`src/rtl/pd30_decoder.sv`:
```
// Priority-code decoder: a 2-entry FIFO of {in_any, in_code} feeds a two-state
// FSM that presents each decoded one-hot word on out for HOLD_CYCLES cycles.
module pd30_decoder #(
    parameter int HOLD_CYCLES = 3
) (
    input  logic       clk,
    input  logic       rst,
    input  logic       in_valid,
    output logic       in_ready,
    input  logic [1:0] in_code,
    input  logic       in_any,
    output logic [3:0] out,
    output logic       out_valid,
    output logic       busy,
    output logic [7:0] count
);

    typedef enum logic {IDLE, DRIVE} state_t;

    localparam logic [3:0] HOLD_LOAD = 4'(HOLD_CYCLES - 1);

    state_t     state;
    state_t     state_next;
    logic [2:0] fifo_mem [0:1];
    logic       wr_ptr;
    logic       rd_ptr;
    logic [1:0] occupancy;
    logic [3:0] hold_cnt;
    logic       empty;
    logic       full;
    logic       push;
    logic       pop;
    logic       clear;
    logic [2:0] head;

    assign empty    = (occupancy == 2'd0);
    assign full     = (occupancy == 2'd2);
    assign in_ready = ~full;
    assign push     = in_valid & ~full;
    assign head     = fifo_mem[rd_ptr];
    assign busy     = ~empty | (state == DRIVE);

    always_ff @(posedge clk or posedge rst) begin
        if (rst) begin
            state <= IDLE;
        end else begin
            state <= state_next;
        end
    end

    always_comb begin
        state_next = state;
        case (state)
            IDLE:    if (!empty) state_next = DRIVE;
            DRIVE:   if (hold_cnt == 4'd0 && empty) state_next = IDLE;
            default: state_next = IDLE;
        endcase
    end

    // A pop only ever looks at registered occupancy, so a word pushed this edge
    // cannot be popped until the next one.
    always_comb begin
        pop   = 1'b0;
        clear = 1'b0;
        case (state)
            IDLE: pop = ~empty;
            DRIVE: begin
                if (hold_cnt == 4'd0) begin
                    pop   = ~empty;
                    clear = empty;
                end
            end
            default: clear = 1'b1;
        endcase
    end

    always_ff @(posedge clk or posedge rst) begin
        if (rst) begin
            fifo_mem[0] <= 3'd0;
            fifo_mem[1] <= 3'd0;
            wr_ptr      <= 1'b0;
            rd_ptr      <= 1'b0;
            occupancy   <= 2'd0;
        end else begin
            if (push) begin
                fifo_mem[wr_ptr] <= {in_any, in_code};
                wr_ptr           <= ~wr_ptr;
            end
            if (pop) begin
                rd_ptr <= ~rd_ptr;
            end
            case ({push, pop})
                2'b10:   occupancy <= occupancy + 2'd1;
                2'b01:   occupancy <= occupancy - 2'd1;
                default: occupancy <= occupancy;
            endcase
        end
    end

    always_ff @(posedge clk or posedge rst) begin
        if (rst) begin
            out       <= 4'b0000;
            out_valid <= 1'b0;
            hold_cnt  <= 4'd0;
            count     <= 8'd0;
        end else if (pop) begin
            out       <= head[2] ? (4'b0001 << head[1:0]) : 4'b0000;
            out_valid <= 1'b1;
            hold_cnt  <= HOLD_LOAD;
            if (head[2] && count != 8'd255) begin
                count <= count + 8'd1;
            end
        end else if (clear) begin
            out       <= 4'b0000;
            out_valid <= 1'b0;
            hold_cnt  <= 4'd0;
        end else if (state == DRIVE && hold_cnt != 4'd0) begin
            hold_cnt <= hold_cnt - 4'd1;
        end
    end

endmodule

```
`config.mk`:
```
export PLATFORM = asap7
export DESIGN_NAME = pd30_decoder
export DESIGN_NICKNAME = d
export VERILOG_FILES = /design/src/rtl/pd30_decoder.sv
export SDC_FILE = /design/constraint.sdc
export NUM_CORES = 1
export LEC_CHECK = 0
export ABC_AREA = 1
export BUFFER_PORTS_ARGS = -buffer_cell BUFx4_ASAP7_75t_R
export CAP_MARGIN = 20
export CORE_MARGIN = 1
export CORE_UTILIZATION = 56
export CORNER = TC
export CTS_CLUSTER_DIAMETER = 30
export DETAILED_ROUTE_END_ITERATION = 10
export PLACE_DENSITY = 0.79
export REMOVE_ABC_BUFFERS = 1
export SETUP_SLACK_MARGIN = 30.0
export SLEW_MARGIN = 5
export SYNTH_ARGS = -nofsm -noshare
export SYNTH_HDL_FRONTEND = slang
export SYNTH_SLANG_ARGS = --single-unit
```
`constraint.sdc`:
```
# times in ps, capacitances in fF
create_clock -name clk -period 374 [get_ports clk]
set_input_delay 37.4 -clock clk [delete_from_list [all_inputs] [get_ports clk]]
set_output_delay 37.4 -clock clk [all_outputs]
set_load 0.5 [all_outputs]
```
---- After elaboration in Yosys (flattened, before gate mapping) ----
Cells that the tools add are included.
storage, ports and cells
  logic and storage cells ................. 64
  register bits ........................... 28
operators by class
  add/sub/neg operators ................... 4
  shifts and indexed selects .............. 1
  equal/unequal tests ..................... 4
  bitwise gates (word level) .............. 9
  reduce and logical (&&, ||, !) cells .... 11
  $lt $le $gt $ge ......................... 3
  mux-type cells .......................... 22
operator list
  operator             number
  $mux 4               6
  $mux 3               4
  $add 8x1->8 const B  1
  $ne 8x8->1 const B   1
  $mux 1               7
  $bwmux 6             1
  $not 1->1            5
  $eq 2x2->1 const B   2
  $ge 2x2->1 const B   2
  $logic_and 1x1->1    4
  $logic_not 4->1      1
  $not 1->2            2
  $pmux 1 s2           2
  $pmux 2 s2           1
  $reduce_bool 2->1    2
  $reduce_bool 4->1    1
  $shl 1x2->4 const A  1
  $sub 4x1->4 const B  1
  $demux 3 s1          1
  $reduce_bool 3->1    1
  $add 2x1->2 const B  1
  $eq 2x1->1 const B   1
  $logic_not 2->1      1
  $lt 2x1->1 const B   1
  4 further kinds      4

---- Depth between registers and ports, before layout ----
Gate-level depths: netlist of run 1.
  word-level depth ........................ 7
  depth in mapped cells ................... 7

---- Least setup slack after synthesis of run 1 ----
OpenSTA, ideal clock, no wires.
  path type ............................... reg2reg
  start ................................... register hold_cnt[0]
  end ..................................... register count[1]
  setup slack ............................. 131.5 ps
  buffers on the path ..................... 0
  data arrival time ....................... 215.3 ps
  period minus slack after synthesis ...... 242.5 ps
  stages on the path, launching flop included .. 7
  required time ........................... 346.8 ps
  path through ............................ DFFASRHQNx1 NAND2x2 OAI21x1 NAND2x2 NOR2x2 NAND2x2 OAI21x1
between the ends
  longest elaborated chain between the ends .. 4
RTL lines
  element                            RTL line  RTL
  start: declaration                 28        logic [3:0] hold_cnt;
  start signal: assignment           118       hold_cnt <= hold_cnt - 4'd1;
  $logic_not 4->1                    68        if (hold_cnt == 4'd0) begin
  $mux 1                             68
  $pmux 1 s2                         65        case (state)
  $reduce_and 2->1 (no source line)  --
  end signal: assignment             111       count <= count + 8'd1;
  end: declaration                   15        output logic [7:0] count
No other way between the ends.
A chain may end at the register's enable or synchronous reset.

---- Worst setup path after layout of run 1 ----
  start ................................... register occupancy[0]
  end ..................................... output busy
between the ends
  longest elaborated chain between the ends .. 3
RTL lines
  element                   RTL line  RTL
  start: declaration        27        logic [1:0] occupancy;
  start signal: assignment  93        2'b10: occupancy <= occupancy + 2'd1;
  start signal: assignment  94        2'b01: occupancy <= occupancy - 2'd1;
  start signal: assignment  95        default: occupancy <= occupancy;
  $logic_not 2->1           36        assign empty = (occupancy == 2'd0);
  $not 1->1                 41        assign busy = ~empty | (state == DRIVE);
  $or 1x1->1                41
  end: declaration          14        output logic busy,
No other way between the ends.

==> flow_summary_export.csv, run 1 <==
group,metric,value,unit
floorplanning,start_util,57.5,%
sta,hold_viol,0,
sta,fin_tns_setup,0,ps
route,drc_errors,0,
critical_path,cp_max_fo,7,
critical_path,critPathLaunchType,"flip-flop",
critical_path,cp_data_arrival_time,248,ps
critical_path,cp_slowest_stage_delay,91,ps
sta,whs,2.91,ps
worst_hold_path,worstHoldPathType,"primary input to flip-flop",
synthesis,yosys_warnings,1,
pwr,swShare,42.7,%
cells_and_area,final_cell_mix,"DFFASRHQNx1 (28), TIEHIx1 (28), INVx1 (25), BUFx4 (20)",
synthesis,seq_area_frac_synth,47.1,%
cells_and_area,drive_above_1_share,23.4,%
floorplanning,core_area,39.2,sq um
cells_and_area,nNetsFinal,208,
sta,tightestPinTransition,241,ps
synthesis,synth-seq-cells,28,
synthesis,avgSynthCellArea,0.149,sq um
floorplanning,rows,23,
placed_design,portBuffers,20,
grt,grt_use_total,7.21,%
floorplanning,die_w,8.35,microns
route,drt_iter0_drc,7,
clock_network,cts-htree-levels,1,
clock_network,cts_tree,"done",
cells_and_area,n_antenna_cell,0,
critical_path,end_kind,"output port",
clock_network,cts_setup_buffers,0,
worst_hold_path,whs_path_depth,2,
route,route.m4.wl,25,microns
worst_hold_path,min-delay-start,"in_any",
critical_path,crit_required,337,ps
clock_network,ctsHoldBuffers,0,
critical_path,crit_path_cell_trace,"NAND2x2 -> NOR2x1 -> INVx3 -> BUFx4",
route,wl_m3,187,microns
run,maxCapViolations,0,
pwr,p_leak,17.9,nW
sta,max_freq,3510,MHz
critical_path,r2r-start,"hold_cnt[0]$_DFFE_PP0P_",
floorplanning,die_area,69.7,sq um
route,firstDrtPassIters,2,
sta,finalCritPeriodShare,76.3,%
grt,grt.overflow.total,0,
placed_design,gp_congestion,0.487,
critical_path,criticalPathCategory,"flip-flop to output port",
sta,rsz0062_at_grt,"false",
cells_and_area,area_growth_syn_to_layout,21.2,%
route,route.antenna.remaining_nets,0,
worst_hold_path,worstHoldEndpoint,"fifo_mem[5]$_DFFE_PP0P_",
route,vias,1399,
critical_path,crit_slowest_cell,"DFFASRHQNx1",
pwr,p_switching,0.186,mW
pwr,combPwrFrac,53.0,%
clock_network,path_clk_slew,50,ps
synthesis,syn_area,22.6,sq um
pwr,seq_power_share,38.6,%
route,top_layer,"M5",
pwr,p_int,0.249,mW
status,status,"complete, no violations",
sta,finClkSkew,6.51,ps
pwr,clkPwrFrac,8.4,%
floorplanning,num_io_pins,21,
critical_path,rr_endpoint,"count[6]$_DFFE_PP0P_",
sta,slew_headroom,24.6,%
sta,setup_viol,0,
sta,slew_viol_final,0,
critical_path,ff2ff_path_depth,6,
synthesis,syn-instance-count,151,
grt,grt_pass1_wl,641,microns
pwr,p_per_area,15900,mW/mm^2
clock_network,numCtsBuffers,3,
pwr,peakVddDrop,4480,uV
cells_and_area,final_core_util,69.7,%
route,vias_per_cell,5.66,
clock_network,clk_latency,53,ps
sta,fin_crit,285,ps
floorplanning,fp.dieH,8.35,microns
grt,grt_pass1_vias,1415,
clock_network,cts-root-buf,"BUFx2",
route,wirelength,349,microns
clock_network,cts_max_path_buffers,2,
route,wl_per_cell,1.41,microns
route,drt-m2-wl,124,microns
placed_design,hpwl,277,microns
clock_network,cts.sinks,28,
synthesis,synth.distinct_cells,23,
grt,grt_max_degree,29,
critical_path,regToRegSetupSlack,112,ps
clock_network,cts.repair.resized,0,
## power groups by stage
stage | Combinational (mW) | Sequential [mW] | Clock (mW)
finish | 0.231 | 0.168 | 0.0367
global placement | 0.227 | 0.170 | 0
floorplan | 0.190 | 0.167 | 0
CTS | 0.232 | 0.168 | 0.0376
detailed placement | 0.231 | 0.171 | 0
global route | 0.245 | 0.171 | 0.0395
## metal layers
metal  GRT usage (%)  up-vias
M1                 -      544
M5              2.22        0
M7                 0        -
M4              1.88       14
M2              15.3      782
M3              15.6       59
M6                 0        0
## logic make-up (layout without fill, tap and decap cells)
kind of cell	Yosys count	count (layout)	share of synthesized area (%)
simple gates	45	45	20.9
compound gates	38	38	18.2
xor+xnor	11	11	7.89
other cells	1	28	0.194
buf+inv	28	51	5.75
flops	28	28	47.1
## Yosys cell counts
master | n | area, sq um
DFFASRHQNx1 | 28 | 10.6
INVx1 | 25 | 1.09
NOR2x1 | 18 | 1.57
OAI21x1 | 18 | 2.10
AO21x1 | 13 | 1.14
NAND2x1 | 9 | 0.787
XOR2x2 | 9 | 1.44
NAND2x2 | 5 | 0.729
AO22x1 | 4 | 0.525
NAND3x1 | 4 | 0.642
AND3x1 | 3 | 0.262
AND2x2 | 2 | 0.175
AOI21x1 | 2 | 0.233
NOR2x2 | 2 | 0.292
BUFx2 | 1 | 0.0729
INVx2 | 1 | 0.0583
INVx3 | 1 | 0.0729
NOR3x1 | 1 | 0.160
OA21x2 | 1 | 0.102
OR3x2 | 1 | 0.102
TIEHIx1 | 1 | 0.0437
XNOR2x2 | 1 | 0.160
XOR2x1 | 1 | 0.175
## flip-flops by register name, indices dropped and copies added (netlist names)
name / count
fifo_mem: 6
out: 4
out_valid: 1
count: 8
rd_ptr: 1
hold_cnt: 4
occupancy: 2
wr_ptr: 1
state: 1
## metrics by stage
stage / instances / power, mW / instance area, sq um / setup slack, ps
after global placement: 243 / 0.397 / 27.0 / 119
after global routing: 247 / 0.455 / 27.3 / 79.4
after CTS: 247 / 0.438 / 27.3 / 88.0
after detailed placement: 243 / 0.403 / 27.0 / 114
after floorplan: 177 / 0.357 / 23.7 / 132
final: 247 / 0.435 / 27.3 / 88.7
## worst max-delay path, delay by kind of cell, from the launching register on
kind | cells | cell delay [ps]
DFF | 1 | 91
and+or+nand+nor | 2 | 56
buffers and inverters | 2 | 46
## worst max-delay path by stage
stage               slack (ps)              endpoint  cells past startpoint                startpoint
floorplan                  132  count[1]$_DFFE_PP0P_                      6   hold_cnt[0]$_DFFE_PP0P_
global placement           119  count[5]$_DFFE_PP0P_                      6   hold_cnt[0]$_DFFE_PP0P_
detailed placement         114  count[5]$_DFFE_PP0P_                      6   hold_cnt[0]$_DFFE_PP0P_
CTS                         88                  busy                      4  occupancy[0]$_DFFE_PP0P_
global route                79                  busy                      4  occupancy[0]$_DFFE_PP0P_
finish                      89                  busy                      4  occupancy[0]$_DFFE_PP0P_
## cell type report
| type | count | area, sq um |
|---|---|---|
| multi-input combinational | 94 | 10.6 |
| inverter | 27 | 1.22 |
| tap | 46 | 1.34 |
| fill | 216 | 11.9 |
| clock buffer | 3 | 0.219 |
| tie | 28 | 1.22 |
| sequential | 28 | 10.6 |
| clock inverter | 1 | 0.0729 |
| timing repair buffer | 20 | 2.04 |
Power figures use the tool's default switching activity.
==> run 2, diff against run 1 <==
Settings changed: CORE_UTILIZATION 56 to 52, PLACE_DENSITY 0.79 to 0.77.
Clock period 374 ps to 260 ps, I/O delays scaled along.
==> flow_summary_export.csv, run 2 (synthesis results as in run 1) <==
group,metric,value,unit
sta,max_freq,4350,MHz
critical_path,criticalPathCategory,"flip-flop to flip-flop",
cells_and_area,regMostFlops,"count",
critical_path,cp_slowest_stage_delay,75,ps
run,maxCapViolations,0,
sta,slew_headroom,63.5,%
critical_path,crit_path_cell_trace,"NOR2x1 -> NAND2x2 -> NOR2x1 -> NAND3x1 -> BUFx3 -> NAND3x1 -> NAND2x1",
worst_hold_path,whs_path_depth,3,
placed_design,hpwl,284,microns
critical_path,path_delay_family,"simple AND/OR/NAND/NOR gates",
sta,slew_viol_final,0,
status,status,"complete, no violations",
cells_and_area,final_cell_mix,"DFFASRHQNx1 (28), TIEHIx1 (28), BUFx3 (25), INVx1 (22)",
clock_network,cts_max_path_buffers,2,
route,wirelength,386,microns
grt,grt_pass1_wl,641,microns
critical_path,path_buf_inv,1,
critical_path,cp_data_arrival_time,265,ps
cells_and_area,area_growth_syn_to_layout,36.7,%
route,vias_per_cell,5.39,
pwr,p_leak,23.0,nW
floorplanning,start_util,53.3,%
critical_path,ff2ff_path_depth,7,
placed_design,portBuffers,20,
route,vias,1515,
sta,rsz0062_at_grt,"true",
route,firstDrtPassIters,2,
pwr,p_per_area,23600,mW/mm^2
cells_and_area,largest_reg_flops,8,
floorplanning,die_area,73.7,sq um
sta,finClkSkew,5.56,ps
cells_and_area,nNetsFinal,240,
route,wl_per_cell,1.37,microns
sta,hold_viol,0,
grt,grt_max_degree,16,
floorplanning,die_w,8.59,microns
sta,fin_tns_setup,0,ps
critical_path,critPathLaunchType,"flip-flop",
pwr,peakVddDrop,5500,uV
grt,grt_pass1_vias,1479,
pwr,power,0.728,mW
clock_network,path_clk_slew,46,ps
worst_hold_path,worstHoldPathType,"primary input to flip-flop",
sta,fin_crit,230,ps
floorplanning,rows,24,
sta,finalCritPeriodShare,88.5,%
critical_path,end_kind,"flip-flop",
clock_network,cts_tree,"done",
floorplanning,core_area,42.3,sq um
route,route.antenna.remaining_nets,0,
cells_and_area,drive_above_1_share,37.3,%
clock_network,clk_latency,52,ps
clock_network,numCtsBuffers,3,
critical_path,crit_required,295,ps
grt,grt_use_total,6.55,%
cells_and_area,top_regs,"count (8), fifo_mem (6)",
cells_and_area,final_core_util,72.8,%
critical_path,cp_max_fo,3,
clock_network,cts-htree-levels,1,
clock_network,cts.sinks,28,
critical_path,crit_slowest_cell,"DFFASRHQNx1",
grt,grt.overflow.total,0,
floorplanning,num_io_pins,21,
critical_path,cp.depth,7,
cells_and_area,n_antenna_cell,0,
route,drt_iter0_drc,6,
critical_path,regToRegSetupSlack,30,ps
route,drc_errors,0,
placed_design,gp_congestion,0.534,
sta,tightestPinTransition,117,ps
clock_network,cts-root-buf,"BUFx2",
floorplanning,fp.dieH,8.59,microns
sta,setup_viol,0,
run 2: per-stage QoR:
stage / cells / cell area [sq um] / hold WS (ps) / worst slack [ps]
6_report: 281 / 30.8 / 10.7 / 29.9
5_1_grt: 281 / 30.8 / 7.34 / 23.6
4_1_cts: 267 / 29.1 / 8.93 / 28.8
3_5_place_dp: 251 / 27.6 / 57.5 / 16.7
3_3_place_gp: 251 / 27.6 / 56.6 / 22.5
2_1_floorplan: 177 / 23.7 / 33.9 / 17.5
run 2: area by class of cell:
| cell class | instances | area [sq um] |
|---|---|---|
| repair buffers | 52 | 4.93 |
| clock buffers | 4 | 0.394 |
| multi-input cells | 94 | 11.0 |
| fillers | 208 | 11.5 |
| well taps | 48 | 1.40 |
| flip-flops and latches | 28 | 10.6 |
| inverters | 27 | 1.28 |
| tie cells | 28 | 1.22 |
run 2: power breakdown:
part	internal (mW)	leakage [nW]	switching (mW)
logic	0.226	17.9	0.213
clock network	0.0249	0.443	0.0373
registers	0.184	4.57	0.0422
run 2: final timing paths:
| path | startpoint | endpoint |
|---|---|---|
| max | count[2]$_DFFE_PP0P_ | count[0]$_DFFE_PP0P_ |
| min | in_code[0] | fifo_mem[3]$_DFFE_PP0P_ |
| max reg2reg | count[2]$_DFFE_PP0P_ | count[0]$_DFFE_PP0P_ |
| min reg2reg | out_valid$_DFFE_PP0P_ | out_valid$_DFFE_PP0P_ |
| max in group asynchronous | rst | count[7]$_DFFE_PP0P_ |
| min in group asynchronous | rst | fifo_mem[0]$_DFFE_PP0P_ |
run 2: routing by layer:
| layer | up-vias | track usage, % | routed length (microns) |
|---|---|---|---|
| M7 | - | 0 | 0 |
| M6 | 0 | 0 | 0 |
| M5 | 0 | 2.47 | 13 |
| M4 | 13 | 1.59 | 23 |
| M3 | 59 | 13.3 | 200 |
| M2 | 837 | 14.5 | 148 |
| M1 | 606 | - | - |
run 2: what timing repair did:
item	in CTS	in global routing
hold buffers	4	0
gates cloned	0	0
endpoints found under the hold margin	9	0
gates resized for setup	3	10
setup buffers	8	14
pin swaps	5	11
endpoints found under the setup margin	14	18
run 2: tightest hold or removal path: stages:
cell	delay, ps
BUFx2	15
BUFx4	24
AO21x1	20
==> run 3, diff against run 2 <==
Settings changed: ABC_AREA 1 to default, CORE_UTILIZATION 52 to 51, PLACE_DENSITY 0.77 to 0.76.
==> flow_summary_export.csv, run 3 <==
group,metric,value,unit
cells_and_area,multi_input_area,8.98,sq um
cells_and_area,drive_above_1_share,37.9,%
floorplanning,start_util,53.0,%
route,route.antenna.remaining_nets,0,
placed_design,gp_congestion,0.485,
synthesis,synth.distinct_cells,29,
critical_path,cp_max_fo,7,
pwr,p_per_area,26300,mW/mm^2
synthesis,synth_comb_area_leader,"simple AND/OR/NAND/NOR gates",
sta,finClkSkew,4.91,ps
sta,slew_headroom,72.6,%
route,wirelength,373,microns
sta,tightestPinTransition,87.7,ps
critical_path,crit_slowest_cell,"DFFASRHQNx1",
cells_and_area,nNetsFinal,226,
sta,fin_crit,239,ps
synthesis,seq_area_frac_synth,51.1,%
route,drc_errors,0,
critical_path,criticalPathCategory,"flip-flop to flip-flop",
critical_path,critPathLaunchType,"flip-flop",
placed_design,preCtsSetupSlack,15.4,ps
cells_and_area,fillers,199,
critical_path,end_kind,"flip-flop",
critical_path,cp_data_arrival_time,274,ps
route,vias_per_cell,5.58,
pwr,p_switching,0.285,mW
critical_path,r2r-start,"rd_ptr$_DFFE_PP0P_",
synthesis,yosys.area_share.simple,20.7,%
clock_network,numCtsBuffers,3,
synthesis,yosysTopAreaCell,"DFFASRHQNx1",
synthesis,syn-instance-count,138,
critical_path,crit_required,296,ps
clock_network,path_clk_slew,47,ps
floorplanning,die_w,8.38,microns
synthesis,synth_commonest_cells,"DFFASRHQNx1 (28), INVx1 (28), NAND2x1 (15)",
synthesis,yosys_warnings,1,
clock_network,cts_tree,"done",
pwr,peakVddDrop,6900,uV
cells_and_area,n_antenna_cell,0,
floorplanning,fp.dieH,8.38,microns
synthesis,netlist.area_leader.share,51.1,%
grt,grt_pass1_vias,1474,
synthesis,synth.area.top_cells,"DFFASRHQNx1 (51%), NAND2x1 (6.3%), INVx1 (5.9%)",
critical_path,startpoint,"rd_ptr$_DFFE_PP0P_",
cells_and_area,fin_area,28.8,sq um
cells_and_area,area_growth_syn_to_layout,38.5,%
pwr,swShare,37.7,%
sta,max_freq,4190,MHz
floorplanning,rows,23,
critical_path,rr_endpoint,"count[4]$_DFFE_PP0P_",
pwr,combPwrFrac,60.5,%
cells_and_area,seq_area,10.6,sq um
sta,finalCritPeriodShare,91.7,%
critical_path,regToRegSetupSlack,21,ps
synthesis,synthFlopType,"DFFASRHQNx1",
clock_network,cts_max_path_buffers,2,
pwr,p_leak,21.4,nW
clock_network,cts-htree-levels,1,
critical_path,ff2ff_path_depth,5,
status,status,"complete, no violations",
cells_and_area,largest_reg_flops,8,
pwr,seq_power_share,31.2,%
synthesis,synthAdderAreaFrac,0,%
synthesis,synth_compound_area_share,16.5,%
grt,grt_pass1_wl,630,microns
pwr,p_int,0.471,mW
grt,grt.overflow.total,0,
critical_path,crit_path_cell_trace,"AND2x2 -> AO21x2 -> NOR3x2 -> AND4x1 -> XNOR2x1",
sta,fin_tns_setup,0,ps
grt,grt_use_total,7.08,%
grt,grt_max_degree,29,
clock_network,cts-root-buf,"BUFx2",
cells_and_area,final_cell_mix,"DFFASRHQNx1 (28), TIEHIx1 (28), BUFx3 (27), INVx1 (26), BUFx4 (19)",
placed_design,dpl_cell_area,26.2,sq um
floorplanning,core_area,39.2,sq um
floorplanning,die_area,70.3,sq um
route,firstDrtPassIters,4,
route,wl_per_cell,1.41,microns
synthesis,avgSynthCellArea,0.151,sq um
synthesis,syn_area,20.8,sq um
sta,setup_viol,0,
run,maxCapViolations,0,
route,drt_iter0_drc,35,
route,vias,1479,
sta,slew_viol_final,0,
critical_path,cp_slowest_stage_delay,77,ps
synthesis,synth_xor_area_share,4.91,%
placed_design,portBuffers,20,
cells_and_area,top_regs,"count (8), fifo_mem (6)",
floorplanning,num_io_pins,21,
synthesis,ys_async_sr_fraction,100,%
worst_hold_path,worstHoldPathType,"primary input to asynchronous set/reset pin",
placed_design,hpwl,277,microns
pwr,clkPwrFrac,8.3,%
cells_and_area,regMostFlops,"count",
clock_network,cts.sinks,28,
sta,setup_ws,21.5,ps
clock_network,clk_latency,52,ps
synthesis,synth-seq-cells,28,
cells_and_area,final_core_util,73.4,%
sta,rsz0062_at_grt,"true",
sta,hold_viol,0,
run 3: changes by cell type after synthesis, sizes merged, moves of 2 or more:
cell   delta
AO32      +3
AO21      -5
NAND3     -2
AND2      +5
AOI21     +3
OAI22     +4
NOR2     -15
XOR2      -9
OAI21    -15
AO22      -4
AND4      +3
OA21      +6
XNOR2     +4
run 3: metrics by stage:
stage / hold WS, ps / cells / total power, mW
2_1_floorplan: 36.7 / 163 / 0.505
3_3_place_gp: 56.9 / 240 / 0.608
3_5_place_dp: 57.7 / 240 / 0.617
4_1_cts: 4.58 / 258 / 0.729
5_1_grt: 6.17 / 265 / 0.782
6_report: 1.87 / 265 / 0.756
run 3: cell type report:
type,count,share of cell area [%]
Sequential cell,28,36.9
Tap cell,46,4.66
Clock buffer,4,1.37
Inverter,28,4.41
Multi-Input combinational cell,79,31.2
Tie cell,28,4.26
Timing Repair Buffer,52,17.2
run 3: what timing repair did:
action,4_1_cts,5_1_grt
hold buffers,3,0
pin swaps,10,8
endpoints found under the hold margin,3,0
setup buffers,11,7
endpoints found under the setup margin,10,16
resized for setup,8,2
run 3: cells by family (layout without fill, tap and decap cells):
family	after synthesis	in the layout
simple gates	42	42
xor+xnor	6	6
flops	28	28
other cells	1	28
compound gates	31	31
buf+inv	30	84
run 3: routing by layer:
layer | part of all wire (%) | GRT usage, % | wire length [microns]
M6 | 0 | 0 | 0
M3 | 54 | 15.7 | 200
M5 | 3.2 | 2.14 | 12
M4 | 6.7 | 1.50 | 25
M7 | 0 | 0 | 0
M2 | 36 | 15.2 | 134
run 3: power groups by stage:
stage	clock network (mW)	logic, mW	registers (mW)
global placement	0	0.367	0.240
global route	0.0659	0.478	0.239
finish	0.0628	0.458	0.236
floorplan	0	0.255	0.250
CTS	0.0636	0.430	0.236
detailed placement	0	0.374	0.242
run 3: worst max path at each step:
stage | depth (start not counted) | slack [ps] | endpoint
global placement | 5 | 19 | count[5]$_DFFE_PP0P_
CTS | 5 | 21 | count[4]$_DFFE_PP0P_
finish | 5 | 21 | count[4]$_DFFE_PP0P_
global route | 5 | 15 | count[4]$_DFFE_PP0P_
detailed placement | 5 | 15 | count[5]$_DFFE_PP0P_
floorplan | 5 | -1 | count[4]$_DFFE_PP0P_
run 3: critical path: cells and delay by family, from the launching register on:
| family | cells | cell delay, ps |
|---|---|---|
| AND/OR/NAND/NOR | 3 | 90 |
| flip-flops | 1 | 77 |
| AO/OA/AOI/OAI | 1 | 31 |
| XOR/XNOR | 1 | 24 |
